===== src/rtl/conv_window_stream.sv =====
// conv_window_stream
//   Turns a raster-order, multi-channel pixel stream into one K_H x K_W x CH
//   window per output position, with zero padding and stride generated
//   internally. K_H-1 column-addressed line buffers hold the previous padded
//   rows, so each input pixel is read exactly once.
//
// Ports
//   clk_en      clock
//   rst_n       synchronous reset, active-low
//   start       1-cycle pulse that begins a frame (ignored unless idle)
//   pix_valid / pix_ready / pix_data   input pixel handshake, channel k at
//                                      [k*BITWIDTH +: BITWIDTH]
//   win_valid / win_ready / win_data   output window handshake, element (i,j,k)
//                                      at [((i*K_W+j)*CH+k)*BITWIDTH +: BITWIDTH]
//   win_row, win_col                   output position of the presented window
//   busy        high while scanning or finishing a frame
//   frame_done  1-cycle pulse once the last window has been accepted
module conv_window_stream #(
  parameter int IMG_W    = 8,
  parameter int IMG_H    = 8,
  parameter int K_W      = 3,
  parameter int K_H      = 3,
  parameter int STRIDE   = 1,
  parameter int PAD      = 0,
  parameter int BITWIDTH = 8,
  parameter int CH       = 1
) (
  input  logic                             clk_en,
  input  logic                             rst_n,
  input  logic                             start,
  input  logic                             pix_valid,
  output logic                             pix_ready,
  input  logic [CH*BITWIDTH-1:0]           pix_data,
  output logic                             win_valid,
  input  logic                             win_ready,
  output logic [K_H*K_W*CH*BITWIDTH-1:0]   win_data,
  output logic [15:0]                      win_row,
  output logic [15:0]                      win_col,
  output logic                             busy,
  output logic                             frame_done
);

  localparam int DW = CH * BITWIDTH;
  localparam int WW = K_H * K_W * DW;
  localparam int PW = IMG_W + 2 * PAD;
  localparam int PH = IMG_H + 2 * PAD;
  localparam int AW = (PW > 1) ? $clog2(PW) : 1;

  localparam logic [15:0] COL_LAST  = 16'(PW - 1);
  localparam logic [15:0] ROW_END   = 16'(PH);
  localparam logic [15:0] COL_FIRST = 16'(K_W - 1);
  localparam logic [15:0] ROW_FIRST = 16'(K_H - 1);
  localparam logic [15:0] PAD_LO    = 16'(PAD);
  localparam logic [15:0] PAD_RIGHT = 16'(PAD + IMG_W);
  localparam logic [15:0] PAD_BOT   = 16'(PAD + IMG_H);
  localparam logic [15:0] S_LAST    = 16'(STRIDE - 1);
  localparam logic        COL_OK0   = (K_W == 1);
  localparam logic        ROW_OK0   = (K_H == 1);

  typedef enum logic [1:0] {S_IDLE, S_SCAN, S_DONE} state_t;

  state_t state_reg, state_next;

  logic [15:0] row_reg, col_reg;
  // Stride phase / output index trackers; *_ok means the window fits on that axis.
  logic [15:0] row_ph_reg, col_ph_reg, row_idx_reg, col_idx_reg;
  logic        row_ok_reg, col_ok_reg;

  logic          valid_reg;
  logic [WW-1:0] data_reg;
  logic [15:0]   out_row_reg, out_col_reg;

  logic          pad_pos, stall, scan_fin, adv, emit, last_col;
  logic [15:0]   col_next, row_next;
  logic [AW-1:0] col_addr;
  logic [DW-1:0] sample;

  assign stall    = valid_reg & ~win_ready;
  assign scan_fin = (row_reg == ROW_END);
  assign adv      = (state_reg == S_SCAN) & ~scan_fin & ~stall & (pad_pos | pix_valid);
  assign last_col = (col_reg == COL_LAST);
  assign col_next = last_col ? 16'd0 : col_reg + 16'd1;
  assign row_next = row_reg + 16'd1;
  assign col_addr = col_reg[AW-1:0];
  assign sample   = pad_pos ? '0 : pix_data;
  assign emit     = adv & row_ok_reg & col_ok_reg & (row_ph_reg == 16'd0) & (col_ph_reg == 16'd0);

  generate
    if (PAD > 0) begin : g_pad
      assign pad_pos = (row_reg < PAD_LO) | (row_reg >= PAD_BOT) |
                       (col_reg < PAD_LO) | (col_reg >= PAD_RIGHT);
    end else begin : g_nopad
      assign pad_pos = (row_reg >= PAD_BOT) | (col_reg >= PAD_RIGHT);
    end
  endgenerate

  // FSM: state register
  always_ff @(posedge clk_en) begin
    if (!rst_n) state_reg <= S_IDLE;
    else        state_reg <= state_next;
  end

  // FSM: next state. The scan only finishes once the last window has left.
  always_comb begin
    state_next = state_reg;
    case (state_reg)
      S_IDLE:  if (start) state_next = S_SCAN;
      S_SCAN:  if (scan_fin && (!valid_reg || win_ready)) state_next = S_DONE;
      S_DONE:  state_next = S_IDLE;
      default: state_next = S_IDLE;
    endcase
  end

  // FSM: outputs
  always_comb begin
    busy       = 1'b0;
    frame_done = 1'b0;
    pix_ready  = 1'b0;
    case (state_reg)
      S_SCAN: begin
        busy      = 1'b1;
        pix_ready = ~scan_fin & ~pad_pos & ~stall;
      end
      S_DONE: begin
        busy       = 1'b1;
        frame_done = 1'b1;
      end
      default: ;
    endcase
  end

  // Scan position and stride phase. Each axis restarts its phase at the first
  // coordinate where a full kernel fits, so (pos - K + 1) % STRIDE is tracked
  // incrementally instead of divided out.
  always_ff @(posedge clk_en) begin
    if (!rst_n) begin
      row_reg     <= '0;
      col_reg     <= '0;
      row_ph_reg  <= '0;
      col_ph_reg  <= '0;
      row_idx_reg <= '0;
      col_idx_reg <= '0;
      row_ok_reg  <= 1'b0;
      col_ok_reg  <= 1'b0;
    end else if (state_reg == S_IDLE && start) begin
      row_reg     <= '0;
      col_reg     <= '0;
      row_ph_reg  <= '0;
      col_ph_reg  <= '0;
      row_idx_reg <= '0;
      col_idx_reg <= '0;
      row_ok_reg  <= ROW_OK0;
      col_ok_reg  <= COL_OK0;
    end else if (adv) begin
      col_reg <= col_next;
      if (col_next == COL_FIRST) begin
        col_ph_reg  <= '0;
        col_idx_reg <= '0;
        col_ok_reg  <= 1'b1;
      end else begin
        if (col_next == 16'd0) col_ok_reg <= 1'b0;
        if (col_ph_reg == S_LAST) begin
          col_ph_reg  <= '0;
          col_idx_reg <= col_idx_reg + 16'd1;
        end else begin
          col_ph_reg <= col_ph_reg + 16'd1;
        end
      end
      if (last_col) begin
        row_reg <= row_next;
        if (row_next == ROW_FIRST) begin
          row_ph_reg  <= '0;
          row_idx_reg <= '0;
          row_ok_reg  <= 1'b1;
        end else if (row_ph_reg == S_LAST) begin
          row_ph_reg  <= '0;
          row_idx_reg <= row_idx_reg + 16'd1;
        end else begin
          row_ph_reg <= row_ph_reg + 16'd1;
        end
      end
    end
  end

  // Line buffers. lb_tap[0] is the incoming sample; lb_tap[g+1] is what row
  // buffer g holds at the current column (g=0 is the most recent row). On each
  // advance a column shifts one buffer deeper, oldest row falling off the end.
  logic [DW-1:0] lb_tap [K_H];
  assign lb_tap[0] = sample;

  genvar gi, gj;
  generate
    for (gi = 0; gi < K_H - 1; gi++) begin : g_line
      logic [DW-1:0] mem [PW];
      always_ff @(posedge clk_en) begin
        if (adv) mem[col_addr] <= lb_tap[gi];
      end
      assign lb_tap[gi+1] = mem[col_addr];
    end
  endgenerate

  // Window register: columns shift left, new column (top row = oldest) enters on the right.
  logic [DW-1:0] win_reg   [K_H][K_W];
  logic [DW-1:0] win_shift [K_H][K_W];
  logic [WW-1:0] win_flat;

  generate
    for (gi = 0; gi < K_H; gi++) begin : g_wrow
      for (gj = 0; gj < K_W; gj++) begin : g_wcol
        if (gj == K_W - 1) begin : g_new
          assign win_shift[gi][gj] = lb_tap[K_H-1-gi];
        end else begin : g_old
          assign win_shift[gi][gj] = win_reg[gi][gj+1];
        end
        always_ff @(posedge clk_en) begin
          if (!rst_n)   win_reg[gi][gj] <= '0;
          else if (adv) win_reg[gi][gj] <= win_shift[gi][gj];
        end
        assign win_flat[(gi*K_W+gj)*DW +: DW] = win_shift[gi][gj];
      end
    end
  endgenerate

  // One-deep output register; reloads in the same cycle it is drained.
  always_ff @(posedge clk_en) begin
    if (!rst_n) begin
      valid_reg   <= 1'b0;
      data_reg    <= '0;
      out_row_reg <= '0;
      out_col_reg <= '0;
    end else if (emit) begin
      valid_reg   <= 1'b1;
      data_reg    <= win_flat;
      out_row_reg <= row_idx_reg;
      out_col_reg <= col_idx_reg;
    end else if (win_ready) begin
      valid_reg <= 1'b0;
    end
  end

  assign win_valid = valid_reg;
  assign win_data  = data_reg;
  assign win_row   = out_row_reg;
  assign win_col   = out_col_reg;

endmodule

===== config.mk =====
export PLATFORM = asap7
export DESIGN_NAME = conv_window_stream
export DESIGN_NICKNAME = d
export VERILOG_FILES = /design/src/rtl/conv_window_stream.sv
export SDC_FILE = /design/constraint.sdc
export NUM_CORES = 1
export LEC_CHECK = 0
export ABC_AREA = 1
export BUFFER_PORTS_ARGS = -buffer_cell BUFx2_ASAP7_75t_R
export CAP_MARGIN = 25
export CORE_AREA = 1 1 27.2 27.4
export CORNER = TC
export CTS_BUF_LIST = BUFx2_ASAP7_75t_R BUFx4_ASAP7_75t_R BUFx8_ASAP7_75t_R
export CTS_CLUSTER_SIZE = 16
export DETAILED_ROUTE_END_ITERATION = 12
export DIE_AREA = 0 0 28.2 28.4
export GPL_ROUTABILITY_DRIVEN = 0
export PLACE_DENSITY = 0.64
export SLEW_MARGIN = 10
export SYNTH_ARGS = -nofsm -noshare
export SYNTH_HDL_FRONTEND = slang
export SYNTH_SLANG_ARGS = --single-unit

===== constraint.sdc =====
# times in ps, capacitances in fF
create_clock -name clk_en -period 675 [get_ports clk_en]
set_input_delay 67.5 -clock clk_en [delete_from_list [all_inputs] [get_ports clk_en]]
set_output_delay 67.5 -clock clk_en [all_outputs]
set_load 0.5 [all_outputs]

===== asap7_excerpts/config.mk =====
# From asap7/config.mk (excerpt)
# A value set with ?= is a default, which the design's own settings replace.
export DONT_USE_CELLS          = *x1p*_ASAP7* *xp*_ASAP7*
export DONT_USE_CELLS          += SDF* ICG*
export IO_PLACER_H             ?= M4
export IO_PLACER_V             ?= M5
export MIN_ROUTING_LAYER       ?= M2
export MIN_CLK_ROUTING_LAYER   ?= M4
export MAX_ROUTING_LAYER       ?= M7

===== asap7_excerpts/tech.lef =====
# From asap7/lef/asap7_tech_1x_201209.lef (excerpt)
LAYER M1
  TYPE ROUTING ;
  DIRECTION VERTICAL ;
  PITCH 0.036 ;
  WIDTH 0.018 ;
END M1
LAYER M2
  TYPE ROUTING ;
  DIRECTION HORIZONTAL ;
  WIDTH 0.018 ;
  PITCH 0.045 0.036 ;
END M2
LAYER M3
  TYPE ROUTING ;
  DIRECTION VERTICAL ;
  PITCH 0.036 ;
  WIDTH 0.018 ;
END M3
LAYER M4
  TYPE ROUTING ;
  DIRECTION HORIZONTAL ;
  PITCH 0.048 ;
  WIDTH 0.024 ;
END M4
LAYER M5
  TYPE ROUTING ;
  DIRECTION VERTICAL ;
  PITCH 0.048 ;
  WIDTH 0.024 ;
END M5
LAYER M6
  TYPE ROUTING ;
  DIRECTION HORIZONTAL ;
  PITCH 0.064 ;
  WIDTH 0.032 ;
END M6
LAYER M7
  TYPE ROUTING ;
  DIRECTION VERTICAL ;
  PITCH 0.064 ;
  WIDTH 0.032 ;
  TYPE ROUTING ;
  DIRECTION VERTICAL ;
END M7
# From asap7/lef/asap7sc7p5t_28_R_1x_220121a.lef (excerpt)
SITE asap7sc7p5t
  CLASS CORE ;
  SIZE 0.054 BY 0.270 ;
END asap7sc7p5t

===== asap7_excerpts/setRC.tcl =====
# From asap7/setRC.tcl (excerpt)
# Resistance in kohm and capacitance in fF, per um of wire. Final timing uses extracted values instead.
set_layer_rc -layer M2 -resistance 4.62311E-02 -capacitance 1.84542E-01
set_layer_rc -layer M3 -resistance 3.63251E-02 -capacitance 1.53955E-01
set_layer_rc -layer M4 -resistance 2.03083E-02 -capacitance 1.89434E-01
set_layer_rc -layer M5 -resistance 1.93005E-02 -capacitance 1.71593E-01
set_layer_rc -layer M6 -resistance 1.18619E-02 -capacitance 1.76146E-01
set_layer_rc -layer M7 -resistance 1.25311E-02 -capacitance 1.47030E-01
set_wire_rc -signal -resistance 3.23151E-02 -capacitance 1.73323E-01
set_wire_rc -clock -resistance 5.13971E-02 -capacitance 1.44549E-01

===== asap7_excerpts/cells.lib =====
/* Excerpt of the cell library that the flow read, with its values unchanged. It holds, for a
   selection of cell families, the type with the most instances after synthesis. Some cells of the
   worst setup path after layout are included. Delay tables are given for some arcs of that path,
   cut to the rows and columns near its slews and loads. Further tables are examples, with their
   first few index points only. Units and nominal conditions, the same in each file, are given once.
   Other cells, attributes and tables are omitted. */
/* asap7/lib/NLDM/asap7sc7p5t_AO_RVT_TT_nldm_211120.lib.gz */
library (asap7sc7p5t_AO_RVT_TT_nldm_211120) {
  delay_model : table_lookup;
  capacitive_load_unit (1,ff);
  leakage_power_unit : "1pW";
  time_unit : "1ps";
  voltage_unit : "1V";
  input_threshold_pct_fall : 50;
  input_threshold_pct_rise : 50;
  nom_temperature : 25;
  nom_voltage : 0.7;
  output_threshold_pct_fall : 50;
  output_threshold_pct_rise : 50;
  slew_lower_threshold_pct_fall : 10;
  slew_lower_threshold_pct_rise : 10;
  slew_upper_threshold_pct_fall : 90;
  slew_upper_threshold_pct_rise : 90;
  operating_conditions (PVT_0P7V_25C) {
    process : 1;
    temperature : 25;
    voltage : 0.7;
  }
  lu_table_template (delay_template_7x7_x1) {
    variable_1 : input_net_transition;
    variable_2 : total_output_net_capacitance;
  }
  cell (AO21x1_ASAP7_75t_R) {
    area : 0.08748;
    leakage_power () {
      value : 121.333;
    }
    pin (Y) {
      direction : output;
      function : "(A1 * A2) + (B)";
    }
    pin (A1) {
      direction : input;
      capacitance : 0.556025;
      rise_capacitance : 0.556025;
      fall_capacitance : 0.547479;
    }
    pin (A2) {
      direction : input;
      capacitance : 0.57002;
      rise_capacitance : 0.57002;
      fall_capacitance : 0.56961;
    }
    pin (B) {
      direction : input;
      capacitance : 0.570737;
      rise_capacitance : 0.56451;
      fall_capacitance : 0.570737;
    }
  }
  cell (AOI21x1_ASAP7_75t_R) {
    area : 0.11664;
    pin (Y) {
      direction : output;
      function : "(!A1 * !B) + (!A2 * !B)";
      timing () {
        related_pin : "A2";
        timing_sense : negative_unate;
        timing_type : combinational;
        cell_rise (delay_template_7x7_x1) {
          index_1 ("40, 80, 160");
          index_2 ("2.88, 5.76, 11.52");
          values ( \
            "27.8388, 39.3208, 61.6117", \
            "35.4464, 48.9634, 72.4076", \
            "46.218, 63.007, 91.2883" \
          );
        }
      }
    }
    pin (A1) {
      direction : input;
      capacitance : 1.11252;
      rise_capacitance : 1.09883;
      fall_capacitance : 1.11252;
    }
    pin (A2) {
      direction : input;
      capacitance : 0.963289;
      rise_capacitance : 0.963289;
      fall_capacitance : 0.962465;
    }
    pin (B) {
      direction : input;
      capacitance : 1.13437;
      rise_capacitance : 1.13437;
      fall_capacitance : 1.1324;
    }
  }
}
/* asap7/lib/NLDM/asap7sc7p5t_INVBUF_RVT_TT_nldm_220122.lib.gz */
library (asap7sc7p5t_INVBUF_RVT_TT_nldm_211120) {
  lu_table_template (delay_template_7x7_x1) {
    variable_1 : input_net_transition;
    variable_2 : total_output_net_capacitance;
  }
  cell (BUFx3_ASAP7_75t_R) {
    area : 0.08748;
    pin (Y) {
      direction : output;
      function : "A";
      timing () {
        related_pin : "A";
        timing_sense : positive_unate;
        timing_type : combinational;
        cell_rise (delay_template_7x7_x1) {
          index_1 ("40, 80");
          index_2 ("23.04, 46.08");
          values ( \
            "55.5787, 85.9752", \
            "62.842, 93.3083" \
          );
        }
      }
    }
    pin (A) {
      direction : input;
      capacitance : 0.62959;
      rise_capacitance : 0.62959;
      fall_capacitance : 0.629566;
    }
  }
  cell (INVx1_ASAP7_75t_R) {
    area : 0.04374;
    leakage_power () {
      value : 51.1588;
    }
    pin (Y) {
      direction : output;
      function : "!A";
    }
    pin (A) {
      direction : input;
      capacitance : 0.619928;
      rise_capacitance : 0.619928;
      fall_capacitance : 0.619647;
    }
  }
}
/* asap7/lib/NLDM/asap7sc7p5t_SEQ_RVT_TT_nldm_220123.lib */
library (asap7sc7p5t_SEQ_RVT_TT_nldm_220123) {
  lu_table_template (delay_template_7x7) {
    variable_1 : input_net_transition;
    variable_2 : total_output_net_capacitance;
  }
  power_lut_template (passive_power_template_7x1) {
    variable_1 : input_transition_time;
  }
  cell (DFFHQNx1_ASAP7_75t_R) {
    area : 0.2916;
    leakage_power () {
      value : 229.737;
    }
    pin (QN) {
      direction : output;
      function : "IQN";
      timing () {
        related_pin : "CLK";
        timing_sense : non_unate;
        timing_type : rising_edge;
        cell_fall (delay_template_7x7) {
          index_1 ("5, 10, 20");
          index_2 ("2.88, 5.76, 11.52");
          values ( \
            "58.9449, 71.3712, 92.0028", \
            "60.6831, 73.1098, 93.7363", \
            "63.9543, 76.3841, 97.0178" \
          );
        }
      }
    }
    pin (CLK) {
      direction : input;
      capacitance : 0.474736;
      rise_capacitance : 0.474467;
      fall_capacitance : 0.474736;
      internal_power () {
        when : "(!D * !QN)";
        fall_power (passive_power_template_7x1) {
          index_1 ("5, 10");
          values ( \
            "0.573837, 0.570405" \
          );
        }
      }
    }
    pin (D) {
      direction : input;
      capacitance : 0.558822;
      rise_capacitance : 0.558822;
      fall_capacitance : 0.555706;
    }
    ff (IQN,IQNN) {
      clocked_on : "CLK";
      next_state : "!D";
    }
  }
}
/* asap7/lib/NLDM/asap7sc7p5t_SIMPLE_RVT_TT_nldm_211120.lib.gz */
library (asap7sc7p5t_SIMPLE_RVT_TT_nldm_211120) {
  lu_table_template (delay_template_7x7_x1) {
    variable_1 : input_net_transition;
    variable_2 : total_output_net_capacitance;
  }
  cell (AND2x2_ASAP7_75t_R) {
    area : 0.08748;
    pin (Y) {
      direction : output;
      function : "(A * B)";
      timing () {
        related_pin : "B";
        timing_sense : positive_unate;
        timing_type : combinational;
        cell_fall (delay_template_7x7_x1) {
          index_1 ("10, 20, 40, 80");
          index_2 ("1.44, 2.88");
          values ( \
            "20.6979, 23.8095", \
            "24.3725, 27.4639", \
            "30.8326, 34.0313", \
            "39.9316, 43.3393" \
          );
        }
      }
    }
    pin (A) {
      direction : input;
      capacitance : 0.483326;
      rise_capacitance : 0.483326;
      fall_capacitance : 0.470103;
    }
    pin (B) {
      direction : input;
      capacitance : 0.526322;
      rise_capacitance : 0.526025;
      fall_capacitance : 0.526322;
    }
  }
  cell (NAND2x1_ASAP7_75t_R) {
    area : 0.08748;
    pin (Y) {
      direction : output;
      function : "(!A) + (!B)";
      timing () {
        related_pin : "A";
        timing_sense : negative_unate;
        timing_type : combinational;
        cell_fall (delay_template_7x7_x1) {
          index_1 ("40, 80, 160");
          index_2 ("5.76, 11.52, 23.04, 46.08");
          values ( \
            "30.6774, 47.2905, 80.2345, 145.816", \
            "38.1793, 56.6533, 89.7456, 155.222", \
            "48.9438, 71.4605, 108.493, 174.931" \
          );
        }
      }
    }
    pin (A) {
      direction : input;
      capacitance : 0.990183;
      rise_capacitance : 0.990183;
      fall_capacitance : 0.953971;
    }
    pin (B) {
      direction : input;
      capacitance : 0.990331;
      rise_capacitance : 0.988843;
      fall_capacitance : 0.990331;
    }
  }
  cell (NOR2x1_ASAP7_75t_R) {
    area : 0.08748;
    pin (Y) {
      direction : output;
      function : "(!A * !B)";
      timing () {
        related_pin : "B";
        timing_sense : negative_unate;
        timing_type : combinational;
        cell_fall (delay_template_7x7_x1) {
          index_1 ("20, 40");
          index_2 ("1.44, 2.88");
          values ( \
            "14.8341, 19.867", \
            "19.5744, 26.2043" \
          );
        }
      }
    }
    pin (A) {
      direction : input;
      capacitance : 1.00136;
      rise_capacitance : 0.963743;
      fall_capacitance : 1.00136;
    }
    pin (B) {
      direction : input;
      capacitance : 1.01718;
      rise_capacitance : 1.01718;
      fall_capacitance : 1.01471;
    }
  }
}

# Word level (Yosys, flattened, before mapping)
# Memories as Yosys holds them, arrays and structs flattened. A register that Yosys moved wholly into a read port is not among the register bits.
# Cells that the tools add are included.
# totals
regBits	205
ram_bits	200
input_bits	13
output_inout_bits	108
mem_count	3
# mem_list
name	depth	width	read_ports	rd_clocked_by_memory_dff	wr	line_no	source
win_reg	3	24	3	0	3	203	logic [DW-1:0] win_reg [K_H][K_W];
g_line[0].mem	8	8	1	1	1	194	logic [DW-1:0] mem [PW];
g_line[1].mem	8	8	1	1	1	194	
# classes
addsub	6
magnitude_cmp	2
n_eq_ne	8
muxes	38
bitwise_logic	26
reduce_logical	20
# op_table
cell	count
2-to-1 mux 16 bit	9
adder 16 x 1 -> 16 bit (second input constant)	6
2-to-1 mux 8 bit	10
logical NOT 16 bit	3
equality test 16 x 2 -> 1 bit (second input constant)	2
>= comparator 16 x 4 -> 1 bit (second input constant)	2
equality test 16 x 3 -> 1 bit (second input constant)	1
equality test 16 x 4 -> 1 bit (second input constant)	1
2-to-1 mux 1 bit	12
2-to-1 mux 3 bit	4
bitwise OR 1 bit	11
AND 1 bit	10
AND reduction 2 bit	4
nonzero test 2 bit	4
AND reduction 3 bit	2
NOT 1 bit	5
2-to-1 mux 2 bit	2
case mux 2 bit (2 select lines)	1
OR reduction 2 bit	2
equality test 2 x 1 -> 1 bit (second input constant)	1
equality test 2 bit (second input constant)	1
logical AND 1 bit	2
logical NOT 2 bit	1
inequality test 2 x 1 -> 1 bit (second input constant)	1
3 further kinds	3

# Depth between registers and ports, before layout
# logic_depth
depth_word	10
depth_mapped	14
depth_no_buf	12

# Worst setup path after synthesis
# Ideal clock, no wire load.
# synth_timing
path_kind	register to register
startpoint	register row_reg[0]
endpoint	register row_ph_reg[10]
t_arrival_ps	340.1
t_required_ps	654.9
setup_slack_ps	314.8
stages_incl_launch_ff	13
n_path_buf	2
period_less_slack_ps	360.2
cell_sequence	DFFHQNx1 -> BUFx6f -> NOR2x2 -> NAND2x2 -> NOR2x1 -> AND2x2 -> NOR2x1 -> NOR2x2 -> NAND3x2 -> NOR2x2 -> AOI21x1 -> BUFx6f -> AND3x2
# synth_via
elab_chain_len	6
# synth_rtl
item	line_no	source
start, declared	64	logic [15:0] row_reg, col_reg;
start signal, assigned	170	row_reg <= row_next;
parallel branches: the longest is 6 deep, another holds adder 16 x 1 -> 16 bit	n/a	
end signal, assigned	179	row_ph_reg <= row_ph_reg + 16'd1;
end, declared	66	logic [15:0] row_ph_reg, col_ph_reg, row_idx_reg, col_idx_reg;
# Several ways; the timed one is not identified.
# A chain may end at the register's enable or synchronous reset.

# Worst setup path in the final report
# layout_timing
startpoint	register row_reg[4]
endpoint	register out_row_reg[6] (netlist: win_row[6])
# layout_via
elab_chain_len	9
# layout_rtl
item	line_no	source
parallel branches: the longest is 4 deep, another holds >= comparator 16 x 4 -> 1 bit	n/a	
AND 1 bit *	80	assign adv = (state_reg == S_SCAN) & ~scan_fin & ~stall & (pad_pos | pix_valid);
AND 1 bit * (4 in a row)	86	assign emit = adv & row_ok_reg & col_ok_reg & (row_ph_reg == 16'd0) & (col_ph_reg == 16'd0);
end signal, assigned	234	out_row_reg <= row_idx_reg;
end, declared	71	logic [15:0] out_row_reg, out_col_reg;
# Mark *: on every way between the ends.

# Use of the excerpt's cells after synthesis
# synth_cells_by_type
cell	count	area_um2
AO21x1	397	34.730
DFFHQNx1	384	111.974
INVx1	284	12.422
NOR2x1	261	22.832
AOI21x1	166	19.362
NAND2x1	156	13.647
AND2x2	50	4.374
BUFx3	31	2.712
types not in the excerpt (29)	460	55.229
all cells	2189	277.282

# Slew, load and delay along the final worst setup path
# Extracted parasitics: loads include the wires, and delays are computed at the effective capacitance, not at the whole load.
# layout_launch
path_kind	register to register
launch_clk_at_ps	85.9
# layout_path_arcs
cell	pins	edge_in_out	wire_delay_in_ps	input_transition_ps	output_load_fF	cell_delay_ps
DFFHQNx1	CLK -> QN	rise -> fall	0.0	15.1	8.91	85.5
NAND2x1	A -> Y	fall -> rise	0.6	77.2	1.18	32.1
NOR2x1	B -> Y	rise -> fall	0.1	32.2	1.88	19.5
AND2x2	B -> Y	fall -> fall	0.2	21.9	2.44	27.1
NAND2x2	A -> Y	fall -> rise	0.2	13.5	2.12	14.7
NOR2x2	B -> Y	rise -> fall	0.2	16.7	12.57	26.0
AOI21x1	A2 -> Y	fall -> rise	0.3	56.4	4.21	36.5
BUFx3	A -> Y	rise -> rise	0.2	49.6	30.31	56.8
NAND2x1	A -> Y	rise -> fall	14.6	112.4	16.64	72.9
BUFx3	A -> Y	fall -> fall	1.0	126.7	23.17	62.5
AO21x1	A1 -> Y	fall -> fall	16.4	82.4	1.21	39.9
AOI21x1	B -> Y	fall -> rise	0.1	15.8	0.62	13.1
# layout_path_end
t_arrival_ps	606.5
t_required_ps	745.5
setup_slack_ps	139.0

==> flow_summary_export.csv <==
group,metric,value,unit
timing,finalSetupViolCount,0,
timing,worstMarginPinSlew,228,ps
global_routing,overflow,0,
layout,area_growth,6.95,%
clocking,clock_sinks,384,
floorplanning,core_area,685,µm²
detailed_routing,antenna_left,0,
job,cap_violations,0,
clocking,cts_tree,"done",
outcome,status,"finished, final reports clean",
global_routing,grt_pass1_vias,17000,
setup_path,start_kind,"flop",
detailed_routing,dr.pass1.iters,4,
layout,instances_no_fill,2529,
setup_path,r2r_slack,139,ps
detailed_routing,drt-wirelength-per-cell,2.16,µm
timing,rsz0062_at_grt,"false",
setup_path,r2r_cells,11,
synthesis,netlist_area,277,µm²
synthesis,synth-seq-area-share,40.4,%
timing,drv_slew,0,
floorplanning,io_pins,121,
setup_path,regToRegEndpoint,"win_row[6]$_SDFFE_PN0P_",
layout,post-route-util,43.3,%
place,place_ws,145,ps
synthesis,synth.distinct_cells,37,
synthesis,ys_warn_count,1,
clocking,cts-root-buf,"BUFx8",
place,hpwl,3720,µm
synthesis,synth.area.top_cells,"DFFHQNx1 (40%), AO21x1 (13%), NOR2x1 (8.2%)",
floorplanning,start_util,40.5,%
synthesis,avgSynthCellArea,0.127,µm²
global_routing,grt_use_total,8.15,%
timing,fin_skew,6.47,ps
clocking,postCtsSetupRepairBufs,0,
synthesis,synth_top_area_cell,"DFFHQNx1",
timing,tns,0,ps
timing,post-route-min-period,536,ps
clocking,clockBufferDepth,3,
layout,final_common_cell,"AO21x1",
layout,multi_input_area,141,µm²
clocking,ctsResizeCount,0,
timing,layout_setup_ws,139,ps
clocking,insertion_delay,87,ps
synthesis,ys_ff_latch,384,
setup_path,critical_path_required,745,ps
clocking,cts_inserted_buffers,46,
detailed_routing,routed_wirelength,5470,µm
setup_path,worstPathArrival,606,ps
floorplanning,die_w,28.2,µm
layout,seq_area,112,µm²
power_and_ir_drop,powerDensity,5720,mW/mm²
power_and_ir_drop,ir_worst_vdd,2.19,mV
setup_path,crit_path_end_kind,"flop",
timing,slew_headroom,28.8,%
synthesis,synthCells,2189,
synthesis,synth_top_area_share,40.4,%
setup_path,cp-startpoint,"row_reg[4]$_SDFFE_PP0P_",
synthesis,synth.net_count,2202,
place,dp_cells,2446,
synthesis,async_flop_share,0,%
synthesis,synth_xor_area_share,1.91,%
floorplanning,die_area,801,µm²
layout,fill_cells,3286,
setup_path,critPathKind,"reg -> reg",
layout,largest_register_ffs,128,
floorplanning,die_h,28.4,µm
setup_path,r2r-start,"row_reg[4]$_SDFFE_PP0P_",
layout,final_cell_mix,"AO21x1 (397), DFFHQNx1 (383), INVx1 (282)",
setup_path,endpoint,"win_row[6]$_SDFFE_PN0P_",
global_routing,grt_max_degree,65,
worst_hold_path,hold_class,"in -> reg",
setup_path,crit_fanout,32,
clocking,path_clk_slew,15,ps
synthesis,synthSimpleGateAreaFrac,22.9,%
synthesis,ys.flop_type,"DFFHQNx1",
detailed_routing,drcViolationCount,0,
synthesis,synth_comb_area_leader,"compound AO/OA/AOI/OAI gates",
detailed_routing,vias_per_cell,7.06,
place,port_buffers,120,
power_and_ir_drop,finalPower,1.70,mW
layout,num_antenna_cells,0,
timing,fin_crit_sh,79.4,%
synthesis,synth_compound_area_share,26.2,%
layout,fin_nets,2266,
clocking,h-tree-depth,2,
detailed_routing,dr_total_vias,17800,
synthesis,synthAdderAreaFrac,0,%
layout,layout-drive-gt1-share,19.4,%
power_and_ir_drop,power.leakage,272,nW
timing,max_freq,1870,MHz
clocking,hold_buffers,0,
global_routing,grt_pass1_wl,8670,µm
timing,hold_violations,0,
floorplanning,rows,97,
detailed_routing,dr.first_iter.drc_count,243,
-- Yosys cell counts (26+ instances only) --
cell / n
AOI21x1: 166
NAND2x1: 156
OA21x2: 52
AO22x1: 40
NOR2x1: 261
BUFx2: 82
AO21x1: 397
OAI21x1: 52
INVx1: 284
BUFx3: 31
AND2x2: 50
DFFHQNx1: 384
XOR2x2: 26
-- area by class of cell --
class	count	area share, %
inverter	288	4.29
multi-input combinational	1385	47.7
clock inverter	9	0.226
clock buffer	72	3.77
sequential	384	37.8
tap	243	2.39
timing repair buffer	148	3.90
-- worst min-delay path by stage --
stage	to	cells past startpoint	startpoint	slack, ps
detailed placement	win_data[32]$_SDFFE_PN0P_	1	win_reg[1][0]$_SDFFCE_PN0P_	53
CTS	win_reg[2][0]$_SDFFCE_PN0P_	2	pix_data[0]	1
floorplan	win_col[10]$_SDFFE_PN0P_	1	col_idx_reg[10]$_SDFFE_PP0P_	51
finish	win_reg[2][3]$_SDFFCE_PN0P_	2	pix_data[3]	6
global route	win_reg[2][1]$_SDFFCE_PN0P_	2	pix_data[1]	0.04
global placement	win_data[39]$_SDFFE_PN0P_	1	win_reg[1][7]$_SDFFCE_PN0P_	52
-- kinds of logic after synthesis --
group                  Yosys count
AND/OR/NAND/NOR                630
flip-flops                     384
XOR/XNOR                        33
buffers and inverters          420
AO/OA/AOI/OAI                  722
-- metrics by stage --
step	cell area (µm²)	hold WS (ps)
global placement	284	51.7
finish	297	6.16
floorplan	277	51.4
CTS	296	1.19
global route	297	0.0406
detailed placement	285	52.7
-- worst max-delay path, stage by stage, from the launching register on --
cell and delay [ps]:
DFFHQNx1 86, NAND2x1 32, NOR2x1 19, AND2x2 27, NAND2x2 15, NOR2x2 26, AOI21x1 37, BUFx3 57
NAND2x1 73, BUFx3 62, AO21x1 40, AOI21x1 13
-- power breakdown --
part	total [mW]	internal [mW]	switching (mW)	leakage (nW)
Combinational	0.303	0.146	0.157	172
Clock	0.558	0.314	0.244	15.5
Sequential	0.834	0.788	0.0456	84.2
-- routing by layer --
metal,routed length [µm],vias to the layer above,GRT usage (%)
M7,0,-,0
M6,0,0,0
M5,133,0,1.41
M4,394,140,1.85
M3,2740,721,17.5
M2,2200,9746,18.7
M1,-,7240,-
Note: power is estimated with default switching activity, not from simulation.
